[src/rtl/fetch_ctrl.sv]
// fetch_ctrl: instruction fetch controller.
// Fetches one instruction word at a time, presents it to decode, and
// updates the PC from the next-PC select (sequential, relative branch,
// absolute jump, halt) on each decode handshake.
// Optional feature macro: FETCH_TIMEOUT_EN. When it is defined, a fetch that
// goes TIMEOUT_CYC cycles without imem_ack raises a sticky fetch_err and
// parks the controller in HALTED. Without the macro, FETCH waits
// indefinitely and fetch_err is tied low.
module fetch_ctrl #(
    parameter logic [31:0] RESET_PC    = 32'h0000_0000,
    parameter int unsigned TIMEOUT_CYC = 16
) (
    input  logic        clk,
    input  logic        RST,
    output logic        imem_req,
    output logic [31:0] imem_addr,
    input  logic        imem_ack,
    input  logic [31:0] imem_rdata,
    output logic        instr_valid,
    output logic [31:0] instr,
    input  logic        instr_ready,
    input  logic [1:0]  sel,
    input  logic [15:0] immd16,
    input  logic [25:0] immd26,
    input  logic        resume,
    output logic [31:0] pc,
    output logic        halted,
    output logic [31:0] issue_cnt,
    output logic        fetch_err
);

    typedef enum logic [1:0] {
        RESET_IDLE = 2'd0,
        FETCH      = 2'd1,
        ISSUE      = 2'd2,
        HALTED     = 2'd3
    } state_t;

    state_t      state_reg;
    logic [31:0] pc_reg;
    logic [31:0] pc_next;
    logic [31:0] instr_reg;
    logic [31:0] issue_cnt_reg;
    logic        imem_req_reg;
    logic        instr_valid_reg;
    logic        halted_reg;

    // Candidate next-PC values; all arithmetic wraps modulo 2^32.
    logic [31:0] pc_plus4;
    logic [31:0] rel_offset;
    logic [31:0] rel_target;
    logic [31:0] abs_target;

    assign pc_plus4   = pc_reg + 32'd4;
    assign rel_offset = {{14{immd16[15]}}, immd16, 2'b00};
    assign rel_target = pc_plus4 + rel_offset;
    assign abs_target = {pc_reg[31:28], immd26, 2'b00};

    // Next-PC select, only consumed on the decode handshake.
    always_comb begin
        pc_next = pc_reg;
        case (sel)
            2'd0:    pc_next = pc_plus4;
            2'd1:    pc_next = rel_target;
            2'd2:    pc_next = abs_target;
            default: pc_next = pc_reg;
        endcase
    end

`ifdef FETCH_TIMEOUT_EN
    // The counter only needs to reach TIMEOUT_CYC-1: the miss that would make
    // it TIMEOUT_CYC is the one that halts, so the final value is never stored.
    localparam int TO_W = (TIMEOUT_CYC > 1) ? $clog2(TIMEOUT_CYC) : 1;
    localparam logic [TO_W-1:0] TO_LAST = TO_W'(TIMEOUT_CYC - 1);

    logic [TO_W-1:0] to_cnt_reg;
    logic            fetch_err_reg;

    assign fetch_err = fetch_err_reg;
`else
    assign fetch_err = 1'b0;
`endif

    // Main controller FSM; all outputs are registered alongside the state.
    always_ff @(posedge clk) begin
        if (RST) begin
            state_reg       <= RESET_IDLE;
            pc_reg          <= RESET_PC;
            instr_reg       <= 32'd0;
            issue_cnt_reg   <= 32'd0;
            imem_req_reg    <= 1'b0;
            instr_valid_reg <= 1'b0;
            halted_reg      <= 1'b0;
`ifdef FETCH_TIMEOUT_EN
            to_cnt_reg      <= '0;
            fetch_err_reg   <= 1'b0;
`endif
        end else begin
            case (state_reg)
                RESET_IDLE: begin
                    state_reg    <= FETCH;
                    imem_req_reg <= 1'b1;
`ifdef FETCH_TIMEOUT_EN
                    to_cnt_reg   <= '0;
`endif
                end

                FETCH: begin
                    if (imem_ack) begin
                        instr_reg       <= imem_rdata;
                        state_reg       <= ISSUE;
                        imem_req_reg    <= 1'b0;
                        instr_valid_reg <= 1'b1;
                    end
`ifdef FETCH_TIMEOUT_EN
                    else if (to_cnt_reg == TO_LAST) begin
                        // Give up on this fetch; pc is left pointing at it.
                        fetch_err_reg <= 1'b1;
                        state_reg     <= HALTED;
                        imem_req_reg  <= 1'b0;
                        halted_reg    <= 1'b1;
                    end else begin
                        to_cnt_reg <= to_cnt_reg + TO_W'(1);
                    end
`endif
                end

                ISSUE: begin
                    if (instr_ready) begin
                        pc_reg          <= pc_next;
                        issue_cnt_reg   <= issue_cnt_reg + 32'd1;
                        instr_valid_reg <= 1'b0;
                        if (sel == 2'd3) begin
                            state_reg  <= HALTED;
                            halted_reg <= 1'b1;
                        end else begin
                            state_reg    <= FETCH;
                            imem_req_reg <= 1'b1;
`ifdef FETCH_TIMEOUT_EN
                            to_cnt_reg   <= '0;
`endif
                        end
                    end
                end

                HALTED: begin
                    if (resume) begin
                        // Resume skips the halting (or timed-out) word.
                        pc_reg       <= pc_plus4;
                        state_reg    <= FETCH;
                        halted_reg   <= 1'b0;
                        imem_req_reg <= 1'b1;
`ifdef FETCH_TIMEOUT_EN
                        to_cnt_reg   <= '0;
`endif
                    end
                end

                default: begin
                    state_reg <= RESET_IDLE;
                end
            endcase
        end
    end

    assign imem_req    = imem_req_reg;
    assign imem_addr   = pc_reg;
    assign pc          = pc_reg;
    assign instr       = instr_reg;
    assign instr_valid = instr_valid_reg;
    assign halted      = halted_reg;
    assign issue_cnt   = issue_cnt_reg;

endmodule

[config.mk]
export PLATFORM = ihp-sg13g2
export DESIGN_NAME = fetch_ctrl
export DESIGN_NICKNAME = d
export VERILOG_FILES = /design/src/rtl/fetch_ctrl.sv
export SDC_FILE = /design/constraint.sdc
export NUM_CORES = 1
export LEC_CHECK = 0
export CAP_MARGIN = 20
export CORE_UTILIZATION = 30
export DETAILED_ROUTE_END_ITERATION = 7
export DONT_BUFFER_PORTS = 1
export MAX_ROUTING_LAYER = Metal4
export SLEW_MARGIN = 15
export SYNTH_ARGS = -nofsm -noshare
export SYNTH_HDL_FRONTEND = slang
export SYNTH_SLANG_ARGS = --single-unit
[constraint.sdc]
create_clock -name clk -period 2.3 [get_ports clk]
set_clock_uncertainty 0.05 [all_clocks]
set_input_delay 0 -clock clk [delete_from_list [all_inputs] [get_ports clk]]
set_output_delay 0 -clock clk [all_outputs]
set_load 0.01 [all_outputs]
# After elaboration in Yosys (flattened, before gate mapping)

Cells that the tools add are included.

Reduce and logical (&&, ||, !) cells: 12
Add/sub/neg operators: 3
Equality and inequality tests: 14
Multiplexer cells: 21

Operators by type and width:

| operator              | number |
|---|---|
| $pmux 32 s3           | 1 |
| $mux 32               | 2 |
| $pmux 32 s2           | 1 |
| $add 32x1->32 const B | 1 |
| $add 32x3->32 const B | 1 |
| $add 32x32->32        | 1 |
| $ne 2x2->1 const B    | 6 |
| $reduce_and 4->1      | 3 |
| $mux 1                | 9 |
| $eq 2x2->1 const B    | 4 |
| $mux 2                | 4 |
| $pmux 2 s4            | 1 |
| $reduce_and 3->1      | 2 |
| $reduce_and 5->1      | 1 |
| $eq 2x1->1 const B    | 2 |
| $logic_not 2->1       | 2 |
| $ne 4x1->1 const B    | 1 |
| $pmux 1 s2            | 2 |
| $pmux 1 s4            | 1 |
| $reduce_and 2->1      | 2 |
| $reduce_bool 2->1     | 2 |
| $ne 3x1->1 const B    | 1 |

Register bits: 101
Input port bits: 81

# Logic depth before layout (Yosys ltp)

Gate-level depths: netlist of run 1.

Depth after elaboration: 5
Mapped depth: 18
Depth with buffers taken out: 12

# Least setup slack after synthesis of run 1

OpenSTA, ideal clock, no wires.

Kind: register to register
From: reg pc_reg[3], in the netlist imem_addr[3]
To: reg pc_reg[29], in the netlist imem_addr[29]
Buffers on the path: 4
Setup slack: -0.221 ns
Data required time: 2.124 ns
Arrival: 2.345 ns
Stages on the path, launching flop included: 17
Setup time: 0.126 ns
Cells stage by stage: dfrbpq_1 buf_8 and3_2 buf_4 and3_1 a21o_1 a221oi_1 or3_1 buf_4 a21o_2 a221oi_1 a221oi_1 or3_1 buf_4 a221oi_1 mux2_1 a21oi_1

Longest elaborated chain between the ends: 5
Elaborated cells between the ends (all ways): 6
Those cells by class: 2 x add/sub; 4 x mux

Ends and longest elaborated chain:

| what                     | RTL line | text |
|---|---|---|
| start: declaration       | 40       | `logic [31:0] pc_reg;` |
| start signal: assignment | 130      | `pc_reg <= pc_next;` |
| start signal: assignment | 149      | `pc_reg <= pc_plus4;` |
| $add 32x3->32 (*)        | 54       | `assign pc_plus4 = pc_reg + 32'd4;` |
| $add 32x32->32           | 56       | `assign rel_target = pc_plus4 + rel_offset;` |
| $pmux 32 s3              | 62       | `case (sel)` |
| $mux 32                  | 129      | `if (instr_ready) begin` |
| $pmux 32 s2 (*)          | 99       | `case (state_reg)` |

Every way passes the cells marked *; elsewhere a longest branch is shown, timed or not. The select of a mux whose other input is x is not followed.
A chain may end at the register's enable or synchronous reset.

# Final worst setup path of run 1

From: reg pc_reg[2], in the netlist imem_addr[2]
To: reg pc_reg[26], in the netlist imem_addr[26]

The elaborated chain is that of the path after synthesis.

==> results.txt, run 1 <==
----------------------------------------------------
[Outcome]
  Status ... finished with violations
  Violations in the final reports ... hold timing, fanout limit, setup timing

[Power and ir drop]
  Maximum vdd drop ... ~4.3 mV
  Ratio of total power to cell area ... 262 nW/µm²
  Leakage power of the design ... ~1800 nW

[Timing]
  Upper clock frequency limit ... just over 400 MHz
  Min Hold Slack ... -0.259 ns
  Minimum period implied by the final worst setup slack ... between 2 and 2.5 ns
  Max-fanout violation count ... 1
  Count of final max-slew check failures ... 0
  Final setup vio count ... 15
  Unrepaired setup endpoints after global routing ... yes
  Worst slew slack as a fraction of its limit ... 89.0%
  Number of hold-slack violations in the final timing report ... 27
  Final cycle utilization of the critical path ... 106%
  Worst slew pin tran ... 0.276 ns
  Final WS setup ... -0.141 ns

[Final layout]
  Number of nets in the layout ... between 1k and 1.5k
  Share of final-layout standard cells stronger than drive strength 1 ... 5.88%
  Design Area, Final ... 18200 µm²
  N_diodes ... 0
  Area delta synth->final ... 31.2%

[GRT]
  Overflow left after global routing ... 0
  Global-route wire length before repair ... ~59000 µm
  Maximum number of pins on one net before global-route repair ... 95
  Overall routing resource usage ... 11.4%
  Via count of the first global-routing pass ... about 8.1k
  Number of antenna violations at the first check in global routing ... 1

[Synthesis]
  Top flip-flop cell by instance count after synthesis ... dfrbpq_1
  Most area-consuming cells after synthesis ... dfrbpq_1 35%, nand2_1 8.0%, xnor2_1 6.5%, a21oi_1 6.1%, buf_1 5.6%
  Top cell types by occurrence after synthesis ... 153 x nand2_1, 107 x buf_1, 100 x nor2_1, 99 x dfrbpq_1, 94 x a21oi_1
  Share of synthesized area occupied by flip-flops and latches ... 34.9%
  Post-synthesis register bit count ... between 90 and 100
  Syn Std Cell Area ... 13900 µm²
  Post-Synthesis Cells ... 1038
  Number of unique standard cell types used by synthesis ... 36
  Syn avg cell area ... 13.4 µm²
  Count of yosys warnings during synthesis ... 1
  Share of the synthesized area in the top cell type ... 34.9%
  Yosys top cell by area ... dfrbpq_1
  Most numerous cell in the Yosys netlist ... nand2_1

[Detailed routing]
  Ratio of routed vias to standard cells ... 6.02
  WL final ... between 40000 and 50000 µm
  First-iteration detailed-routing DRC count ... 538
  Drt wl/cell ... 29.1 µm
  Post-detailed-route DRC marker count ... 0
  Length of the first detailed-routing pass in iterations ... 5
  Final ANT Viol Nets ... 0
  Vias after detailed routing ... 8292

[CTS]
  Total clock buffers created by CTS ... 17
  Sinks on Clock Net ... just under 100
  Clock Pin Slew Worst Setup and Hold Paths ... roughly 0.030 ns
  Clock tree from TritonCTS ... done
  Root cell of the clock tree ... buf_8
  Clock Latency Late Sink ... ~0.3 ns
  Maximum level of the CTS H-tree ... 4
  Buffer depth of the longest clock path ... 2

[Place]
  Port Buf Inserts ... 0
  Placed standard-cell area ... 14900 µm²
  GP Congestion ... just over 0.7
  Detailed placer's ending HPWL ... roughly 29000 µm

[Critical path]
  Type of destination of the critical path ... flop
  Critical path start-end classification ... reg2reg
  Largest fanout on the critical path ... 5
  Worst EP arrival ... 2.57 ns
  Type of origin of the critical path ... flop
  Required time of the worst setup path ... 2.43 ns

[Floorplanning]
  Die Y ... roughly 250 µm
  Number of rows in the core area ... 56
  Area of the die ... around 63000 µm²
  Core area ... 45500 µm²
  X dimension of the die ... 250 µm
  Io pins ... 213
  Count of inserted tapcells ... 0
  Initial Util ... 30.6%

[Run]
  Max-cap violations ... 0

[Worst hold path]
  Type of the tightest min-delay check ... in2reg

----------------------------------------------------
==> through the flow <==
stage	power [mW]	util (%)	worst slack, ns	setup TNS (ns)	std cells
after global placement	2.96	32.7	-0.0800	-0.568	1187
after CTS	4.81	39.6	-0.0919	-0.875	1362
final	4.77	40.1	-0.141	-1.47	1378
after floorplan	2.86	-	-0.123	-0.640	1140
after detailed placement	2.97	32.7	-0.155	-1.26	1187
after global routing	4.96	40.1	-0.297	-4.05	1378
==> routing by layer <==
metal / GRT usage, % / up-vias / wire [µm]
Metal5: - / - / 0
Metal4: 0.332 / 0 / 1900
Metal3: 13.5 / 283 / 18200
Metal2: 19.9 / 3849 / 20000
Metal1: - / 4160 / -
==> worst max-delay path: stages, from the launching register on <==
cell	delay [ns]
dfrbpq_2	0.20
nand3_1	0.12
buf_8	0.11
or2_1	0.11
a221oi_1	0.14
a221oi_1	0.15
or3_1	0.21
a21o_2	0.16
a221oi_1	0.16
buf_2	0.13
a221oi_1	0.11
buf_2	0.14
buf_1	0.08
nand3b_1	0.17
and4_1	0.15
nor3_2	0.09
nor2_1	0.04
==> worst paths after layout <==
| path | startpoint | endpoint | slack (ns) | cells after the start |
|---|---|---|---|---|
| setup / recovery | imem_addr[2] | imem_addr[26] | -0.14 | 16 |
| hold / removal | RST | imem_addr[28] | -0.26 | 1 |
| setup reg to reg | imem_addr[2] | imem_addr[26] | -0.14 | 16 |
| hold reg to reg | imem_addr[28] | imem_addr[28] | 0.28 | 2 |
==> what timing repair did <==
item,4_1_cts,5_1_grt
resized for setup,14,20
hold endpoints to repair,98,25
hold buffers,131,1
pin swaps,39,33
endpoints found under the setup margin,14,36
setup buffers,12,17
==> final cells by class <==
cell class	count	area, µm²
tie	104	755
multi-input combinational	770	7820
inverter	35	191
sequential	99	4860
fill	2862	27300
timing repair buffer	338	3790
clock buffer	19	764
clock inverter	13	70.8
==> layout by cell type (no fill, tap or decap), drive strengths merged, types with 12 or more instances in the layout <==
| cell | Yosys | routed |
|---|---|---|
| nor2b | 12 | 12 |
| nor3 | 26 | 26 |
| inv | 35 | 48 |
| and2 | 21 | 21 |
| dfrbpq | 99 | 99 |
| a21o | 13 | 13 |
| nand2 | 153 | 153 |
| nor2 | 102 | 102 |
| o21ai | 64 | 64 |
| buf | 132 | 227 |
| nand3 | 36 | 36 |
| a21oi | 94 | 94 |
| nor4 | 14 | 14 |
| a22oi | 17 | 17 |
| and4 | 14 | 14 |
| dlygate4sd3 | 0 | 130 |
| a221oi | 45 | 45 |
| and3 | 14 | 14 |
| xnor2 | 62 | 62 |
| tiehi | 1 | 99 |
| xor2 | 31 | 31 |
==> power breakdown <==
group          switching, mW  internal (mW)
Sequential            0.0438           2.41
Combinational          0.352          0.302
Clock                  0.599           1.07
==> logic make-up (layout without fill, tap and decap cells) <==
kind of cell / count (synthesis) / count (layout) / share of synthesized area, %
AND/OR/NAND/NOR: 435 / 435 / 27.1
multiplexers: 9 / 9 / 1.17
buffers and inverters: 167 / 405 / 9.48
flip-flops: 99 / 99 / 34.9
AO/OA/AOI/OAI: 233 / 233 / 17.5
XOR/XNOR: 93 / 93 / 9.71
other: 2 / 104 / 0.104
No activity file was read; power rests on OpenSTA's default activity.
==> run 2, diff against run 1 <==
--- a/config.mk
+++ b/config.mk
@@ -7,6 +7,7 @@
 export LEC_CHECK = 0
 export CAP_MARGIN = 20
 export CORE_UTILIZATION = 30
+export CTS_BUF_LIST = sg13g2_buf_2 sg13g2_buf_4 sg13g2_buf_8
 export DETAILED_ROUTE_END_ITERATION = 7
 export DONT_BUFFER_PORTS = 1
 export MAX_ROUTING_LAYER = Metal4
==> constraint.sdc (replaced) <==
create_clock -name clk -period 3.2 [get_ports clk]
set_clock_uncertainty 0.05 [all_clocks]
set_input_delay 0 -clock clk [delete_from_list [all_inputs] [get_ports clk]]
set_output_delay 0 -clock clk [all_outputs]
set_load 0.01 [all_outputs]
==> run 2 against run 1 <==
  * Largest cell class unchanged
  * The run ends with fanout limit unresolved
  * Flip-flop and latch count unchanged
  * Combinational power is 38% lower
  * Clock power decreased by 54%
  * Wire length fell by 4.9%
  * Non-clock buffer count down 167
  * Cell area decreased by 12%
  * Power shrank 38%
  * Setup slack better by 0.32 ns
  * Fmax is 19% lower
  * Global-route usage shrank 0.58 points
==> results.txt, run 2 (synthesized netlist as in run 1, its figures left out) <==
----------------------------------------------------
[Timing]
  Worst slew slack as a fraction of its limit ... 81.0% (was 89.0%)
  Final total negative setup slack ... 0 ns (was -1.47 ns)
  Minimum period implied by the final worst setup slack ... 3.02 ns (was 2.44 ns)
  Upper clock frequency limit ... 331 MHz (was 410 MHz)
  Number of hold-slack violations in the final timing report ... 0 (was 27)
  Count of final max-slew check failures ... 0 (unchanged)
  Final cycle utilization of the critical path ... 94.3% (was 106%)
  Unrepaired setup endpoints after global routing ... no (was yes)
  Worst slew pin tran ... 0.476 ns (was 0.276 ns)
  Max-fanout violation count ... 1 (unchanged)
  Final setup vio count ... 0 (was 15)

[Final layout]
  N_diodes ... 0 (unchanged)
  Most frequent cells in the layout ... 153 x nand2_1, 100 x nor2_1, 100 x dlygate4sd3_1, 99 x dfrbpq_1, 99 x tiehi (was 181 x buf_1, 150 x nand2_1, 130 x dlygate4sd3_1, 99 x tiehi, 95 x nor2_1)
  Design Area, Final ... 16100 µm² (was 18200 µm²)
  Area delta synth->final ... 16.1% (was 31.2%)
  Post-layout instance count excluding filler cells ... 1209 (was 1378)
  End-of-flow core utilization ... 35.5% (was 40.1%)
  Most frequent standard cell in the layout excluding fill and tap cells ... nand2_1 (was buf_1)
  Number of nets in the layout ... 1279 (was 1446)
  Share of final-layout standard cells stronger than drive strength 1 ... 2.40% (was 5.88%)

[Power and ir drop]
  Maximum vdd drop ... 3.71 mV (was 4.32 mV)
  Ratio of total power to cell area ... 183 nW/µm² (was 262 nW/µm²)
  Leakage power of the design ... 1900 nW (was 1810 nW)
  Post-layout total power ... 2.95 mW (was 4.77 mW)

[GRT]
  Overall routing resource usage ... 10.9% (was 11.4%)
  Via count of the first global-routing pass ... 7605 (was 8129)
  Number of antenna violations at the first check in global routing ... 0 (was 1)
  Overflow left after global routing ... 0 (unchanged)
  Global-route wire length before repair ... 56000 µm (was 59300 µm)
  Maximum number of pins on one net before global-route repair ... 53 (was 95)

[CTS]
  Maximum level of the CTS H-tree ... 4 (unchanged)
  Clock Latency Late Sink ... 0.24 ns (was 0.30 ns)
  Root cell of the clock tree ... buf_8 (unchanged)
  Clock tree from TritonCTS ... done (unchanged)
  CTS-repair resized insts ... 0 (was 14)
  Buffer depth of the longest clock path ... 2 (unchanged)
  Sinks on Clock Net ... 99 (unchanged)
  Total clock buffers created by CTS ... 17 (unchanged)
  Clock Pin Slew Worst Setup and Hold Paths ... 0.04 ns (was 0.03 ns)

[Detailed routing]
  Final ANT Viol Nets ... 0 (unchanged)
  Drt wl/cell ... 31.5 µm (was 29.1 µm)
  First-iteration detailed-routing DRC count ... 482 (was 538)
  Vias after detailed routing ... 7642 (was 8292)
  Post-detailed-route DRC marker count ... 0 (unchanged)
  Ratio of routed vias to standard cells ... 6.32 (was 6.02)
  Length of the first detailed-routing pass in iterations ... 5 (unchanged)
  WL final ... 38100 µm (was 40100 µm)

[Critical path]
  Largest fanout on the critical path ... 7 (was 5)
  Reg2reg path depth ... 13 (was 16)
  Crit Reg-Reg Startpoint ... imem_addr[4] (was imem_addr[2])
  Flop2flop setup slack ... 0.18 ns (was -0.14 ns)
  Required time of the worst setup path ... 3.26 ns (was 2.43 ns)
  Worst EP arrival ... 3.08 ns (was 2.57 ns)
  Type of origin of the critical path ... flop (unchanged)
  Start point of the critical path ... imem_addr[4] (was imem_addr[2])
  Critical path start-end classification ... reg2reg (unchanged)
  Capturing element of the worst setup path ... imem_addr[21] (was imem_addr[26])
  Type of destination of the critical path ... flop (unchanged)
  Worst reg2reg endpoint ... imem_addr[21] (was imem_addr[26])

[Place]
  GP Congestion ... 0.743 (was 0.714)
  Detailed placer's ending HPWL ... 27400 µm (was 28700 µm)
  Placed standard-cell area ... 14000 µm² (was 14900 µm²)
  Port Buf Inserts ... 0 (unchanged)
  Instance count after placement with tap cells included ... 1069 (was 1187)

[Worst hold path]
  Type of the tightest min-delay check ... in2reg (unchanged)

[Run]
  Max-cap violations ... 0 (unchanged)

[Floorplanning]
  Die Y ... 250 µm (unchanged)
  Number of rows in the core area ... 56 (unchanged)
  Core area ... 45500 µm² (unchanged)
  Initial Util ... 30.6% (unchanged)
  Count of inserted tapcells ... 0 (unchanged)
  X dimension of the die ... 250 µm (unchanged)
  Io pins ... 213 (unchanged)
  Area of the die ... 62700 µm² (unchanged)

[Outcome]
  Violations in the final reports ... fanout limit (was hold timing, fanout limit, setup timing)
  Status ... finished with violations (unchanged)

----------------------------------------------------
-- run 2: cell type report --
cell class	instances	area (µm²)
Clock inverter	13	70.8
Sequential cell	99	4850
Inverter	35	191
Timing Repair Buffer	171	2160
Clock buffer	17	401
Fill cell	2987	29400
Multi-Input combinational cell	770	7730
Tie cell	104	755
-- run 2: layer usage --
layer   wire length, µm  up-vias  track usage [%]
Metal4             1310        0            0.326
Metal5                0        -                -
Metal1                -     3816                -
Metal2            18700     3610             18.3
Metal3            18100      216             13.3
-- run 2: timing repair --
item / 4_1_cts / 5_1_grt
setup buffers: 0 / 1
hold buffers: 100 / 0
endpoints found under the hold margin: 96 / 0
endpoints found under the setup margin: 0 / 12
-- run 2: through the flow --
step,hold WS [ns],setup WS (ns)
2_1_floorplan,0.0364,0.679
3_3_place_gp,0.0477,0.194
3_5_place_dp,0.0468,0.138
4_1_cts,0.00143,0.100
5_1_grt,0.0165,0.0102
6_report,0.00703,0.182
-- run 2: worst min path at each step --
| stage | from | endpoint | slack [ns] | cells after the start |
|---|---|---|---|---|
| after floorplan | resume | halted | 0.04 | 1 |
| after global placement | resume | halted | 0.05 | 1 |
| after detailed placement | resume | halted | 0.05 | 1 |
| after CTS | immd16[15] | imem_addr[17] | 0.001 | 4 |
| after global routing | immd16[8] | imem_addr[11] | 0.02 | 4 |
| final | sel[1] | imem_addr[14] | 0.007 | 4 |
-- run 2: where the power goes --
part           internal, mW  total (mW)  switching, mW
clock                 0.401       0.772          0.370
sequential             1.73        1.77         0.0444
combinational         0.180       0.409          0.229
-- run 2: worst max-delay path, stage by stage, from the launching register on --
cell      delay, ns
dfrbpq_1       0.19
buf_1          0.22
a21oi_1        0.12
a221oi_1       0.25
a21o_2         0.19
a221oi_1       0.13
or3_1          0.26
a21o_2         0.19
a221oi_1       0.29
a221oi_1       0.31
nor2_1         0.28
mux2_1         0.22
mux2_1         0.13
o21ai_1        0.08
==> run 3, diff against run 2 <==
--- a/config.mk
+++ b/config.mk
@@ -6,7 +6,7 @@
 export NUM_CORES = 1
 export LEC_CHECK = 0
 export CAP_MARGIN = 20
-export CORE_UTILIZATION = 30
+export CORE_UTILIZATION = 35
 export CTS_BUF_LIST = sg13g2_buf_2 sg13g2_buf_4 sg13g2_buf_8
 export DETAILED_ROUTE_END_ITERATION = 7
 export DONT_BUFFER_PORTS = 1
==> constraint.sdc (replaced) <==
create_clock -name clk -period 3.2 [get_ports clk]
set_clock_uncertainty 0.05 [all_clocks]
set_input_delay 0.64 -clock clk [delete_from_list [all_inputs] [get_ports clk]]
set_output_delay 0.64 -clock clk [all_outputs]
set_load 0.01 [all_outputs]
==> run 3 against run 2 <==
  * The run still ends with fanout limit unresolved
  * Cell count is 8.4% lower
  * Power is 3.7% lower
  * Combinational power down 22%
  * First-iteration DRC count shrank 15%
  * Via count down 8.0%
  * Cell area fell by 10%
  * Register-to-register slack improved by 0.12 ns
  * Die area fell by 12%
  * Fmax grew 4.1%
  * Non-clock buffer count is 102 lower
  * Highest routed layer unchanged
==> results.txt, run 3 (synthesized netlist as in run 1, its figures left out) <==
----------------------------------------------------
[CTS]
  Total clock buffers created by CTS ... 17 (unchanged)
  Clock Pin Slew Worst Setup and Hold Paths ... 0.03 ns (was 0.04 ns)
  Clock tree from TritonCTS ... done (unchanged)
  Setup repair bufs after CTS ... 0 (unchanged)
  Clock Latency Late Sink ... 0.24 ns (about the same)
  CTS-repair resized insts ... 0 (unchanged)
  Root cell of the clock tree ... buf_8 (unchanged)
  CTS Hold Bufs ... 0 (was 100)
  Sinks on Clock Net ... 99 (unchanged)
  Buffer depth of the longest clock path ... 2 (unchanged)
  Maximum level of the CTS H-tree ... 4 (unchanged)

[Floorplanning]
  Area of the die ... 54900 µm² (was 62700 µm²)
  X dimension of the die ... 234 µm (was 250 µm)
  Initial Util ... 35.6% (was 30.6%)
  Count of inserted tapcells ... 0 (unchanged)
  Die Y ... 234 µm (was 250 µm)
  Number of rows in the core area ... 52 (was 56)
  Io pins ... 213 (unchanged)
  Core area ... 39100 µm² (was 45500 µm²)

[Final layout]
  Most frequent cells in the layout ... 153 x nand2_1, 100 x nor2_1, 99 x dfrbpq_1, 99 x tiehi, 94 x a21oi_1 (was 153 x nand2_1, 100 x nor2_1, 100 x dlygate4sd3_1, 99 x dfrbpq_1, 99 x tiehi)
  Area delta synth->final ... 4.21% (was 16.1%)
  Share of final-layout standard cells stronger than drive strength 1 ... 2.62% (was 2.40%)
  Multi-input gate area in the final layout ... 7730 µm² (unchanged)
  Seq. cell area ... 4850 µm² (unchanged)
  Most frequent standard cell in the layout excluding fill and tap cells ... nand2_1 (unchanged)
  Number of nets in the layout ... 1177 (was 1279)
  N_diodes ... 0 (unchanged)
  Design Area, Final ... 14500 µm² (was 16100 µm²)
  # fillers ... 2561 (was 2987)

[Detailed routing]
  WL final ... 33700 µm (was 38100 µm)
  Length of the first detailed-routing pass in iterations ... 4 (was 5)
  Ratio of routed vias to standard cells ... 6.35 (was 6.32)
  Post-detailed-route DRC marker count ... 0 (unchanged)
  Vias after detailed routing ... 7027 (was 7642)
  Final ANT Viol Nets ... 0 (unchanged)
  Drt wl/cell ... 30.4 µm (was 31.5 µm)
  First-iteration detailed-routing DRC count ... 412 (was 482)

[Power and ir drop]
  Ratio of total power to cell area ... 196 nW/µm² (was 183 nW/µm²)
  Post-layout total power ... 2.84 mW (was 2.95 mW)
  Maximum vdd drop ... 8.29 mV (was 3.71 mV)
  Leakage power of the design ... 1570 nW (was 1900 nW)

[Outcome]
  Status ... finished with violations (unchanged)
  Violations in the final reports ... fanout limit (unchanged)

[Worst hold path]
  Type of the tightest min-delay check ... reg2reg (was in2reg)

[Timing]
  Number of hold-slack violations in the final timing report ... 0 (unchanged)
  Final WS setup ... 0.302 ns (was 0.182 ns)
  Final setup vio count ... 0 (unchanged)
  Worst slew slack as a fraction of its limit ... 81.0% (about the same)
  Minimum period implied by the final worst setup slack ... 2.90 ns (was 3.02 ns)
  Upper clock frequency limit ... 345 MHz (was 331 MHz)
  Count of final max-slew check failures ... 0 (unchanged)
  Final cycle utilization of the critical path ... 90.6% (was 94.3%)
  Worst slew pin tran ... 0.476 ns (about the same)
  Max-fanout violation count ... 1 (unchanged)
  Unrepaired setup endpoints after global routing ... no (unchanged)
  Final total negative setup slack ... 0 ns (unchanged)

[Critical path]
  Cell at the slowest stage of the critical path ... dfrbpq_1 (was a221oi_1)
  Worst reg2reg endpoint ... imem_addr[31] (was imem_addr[21])
  Crit Reg-Reg Startpoint ... imem_addr[2] (was imem_addr[4])
  Worst EP arrival ... 2.96 ns (was 3.08 ns)
  Start point of the critical path ... imem_addr[2] (was imem_addr[4])
  Required time of the worst setup path ... 3.27 ns (was 3.26 ns)
  Reg2reg path depth ... 13 (unchanged)
  CP cell instances ... and3_2 > buf_1 > and4_1 > xnor2_1 > nor2_1 > and4_1 > a221oi_1 > buf_1 > a221oi_1 > or3_1 > and4_1 > a221oi_1 > or3_1 (was buf_1 > a21oi_1 > a221oi_1 > a21o_2 > a221oi_1 > or3_1 > a21o_2 > a221oi_1 > a221oi_1 > nor2_1 > mux2_1 > mux2_1 > o21ai_1)
  Capturing element of the worst setup path ... imem_addr[31] (was imem_addr[21])
  Largest fanout on the critical path ... 8 (was 7)
  Critical path start-end classification ... reg2reg (unchanged)
  Buffers plus inverters on the worst setup path ... 2 (was 1)
  Worst path max stage delay ... 0.31 ns (about the same)
  Family of cells with the greatest summed delay on the critical path ... simple AND/OR/NAND/NOR gates (was compound AO/OA/AOI/OAI gates)
  Logic depth of the worst setup path including buffers ... 13 (unchanged)
  Flop2flop setup slack ... 0.30 ns (was 0.18 ns)
  Type of destination of the critical path ... flop (unchanged)
  Type of origin of the critical path ... flop (unchanged)

[Place]
  Setup slack at placement ... 0.233 ns (was 0.138 ns)
  Port Buf Inserts ... 0 (unchanged)
  Placed standard-cell area ... 14000 µm² (about the same)
  GP Congestion ... 0.713 (was 0.743)
  Detailed placer's ending HPWL ... 26800 µm (was 27400 µm)

[GRT]
  Overall routing resource usage ... 11.1% (was 10.9%)
  Maximum number of pins on one net before global-route repair ... 95 (was 53)
  Number of antenna violations at the first check in global routing ... 0 (unchanged)
  Global-route wire length before repair ... 50800 µm (was 56000 µm)
  Via count of the first global-routing pass ... 6929 (was 7605)
  Overflow left after global routing ... 0 (unchanged)

[Run]
  Max-cap violations ... 0 (unchanged)

----------------------------------------------------
==> run 3: worst min-delay path by stage <==
| stage | startpoint | to | slack [ns] | depth (start not counted) |
|---|---|---|---|---|
| after CTS | imem_addr[28] | imem_addr[28] | 0.29 | 2 |
| after global routing | instr[11] | instr[11] | 0.31 | 2 |
| after detailed placement | imem_addr[28] | imem_addr[28] | 0.27 | 2 |
| after global placement | imem_addr[28] | imem_addr[28] | 0.26 | 2 |
| final | instr[1] | instr[1] | 0.28 | 2 |
| after floorplan | instr[0] | instr[0] | 0.25 | 2 |
==> run 3: metrics by stage <==
step	utilization [%]	hold WS, ns	instances
6_report	37.1	0.278	1107
5_1_grt	37.1	0.307	1107
2_1_floorplan	-	0.253	1140
3_3_place_gp	35.9	0.260	1077
4_1_cts	37.1	0.285	1107
3_5_place_dp	35.9	0.272	1077
==> run 3: tightest hold or removal path: cells and delay by family, from the launching register on <==
kind / cells / cell delay (ns)
flip-flops: 1 / 0.20
AO/OA/AOI/OAI: 1 / 0.05
AND/OR/NAND/NOR: 1 / 0.04
==> run 3: metal layers <==
metal	global-route usage [%]	wire length (µm)
Metal2	18.6	16400
Metal3	13.9	16300
Metal4	0.0634	1030
Metal5	-	0
==> run 3: layout make-up <==
class | count | area share [%]
multi-input combinational | 770 | 53.3
clock inverter | 13 | 0.488
inverter | 35 | 1.31
clock buffer | 17 | 2.77
tie | 104 | 5.21
timing repair buffer | 69 | 3.47
sequential | 99 | 33.5
==> run 3: power by group <==
| group | switching (mW) | total (mW) | internal (mW) |
|---|---|---|---|
| combinational | 0.201 | 0.317 | 0.116 |
| sequential | 0.0427 | 1.77 | 1.73 |
| clock | 0.353 | 0.755 | 0.400 |
| total | 0.596 | 2.84 | 2.24 |
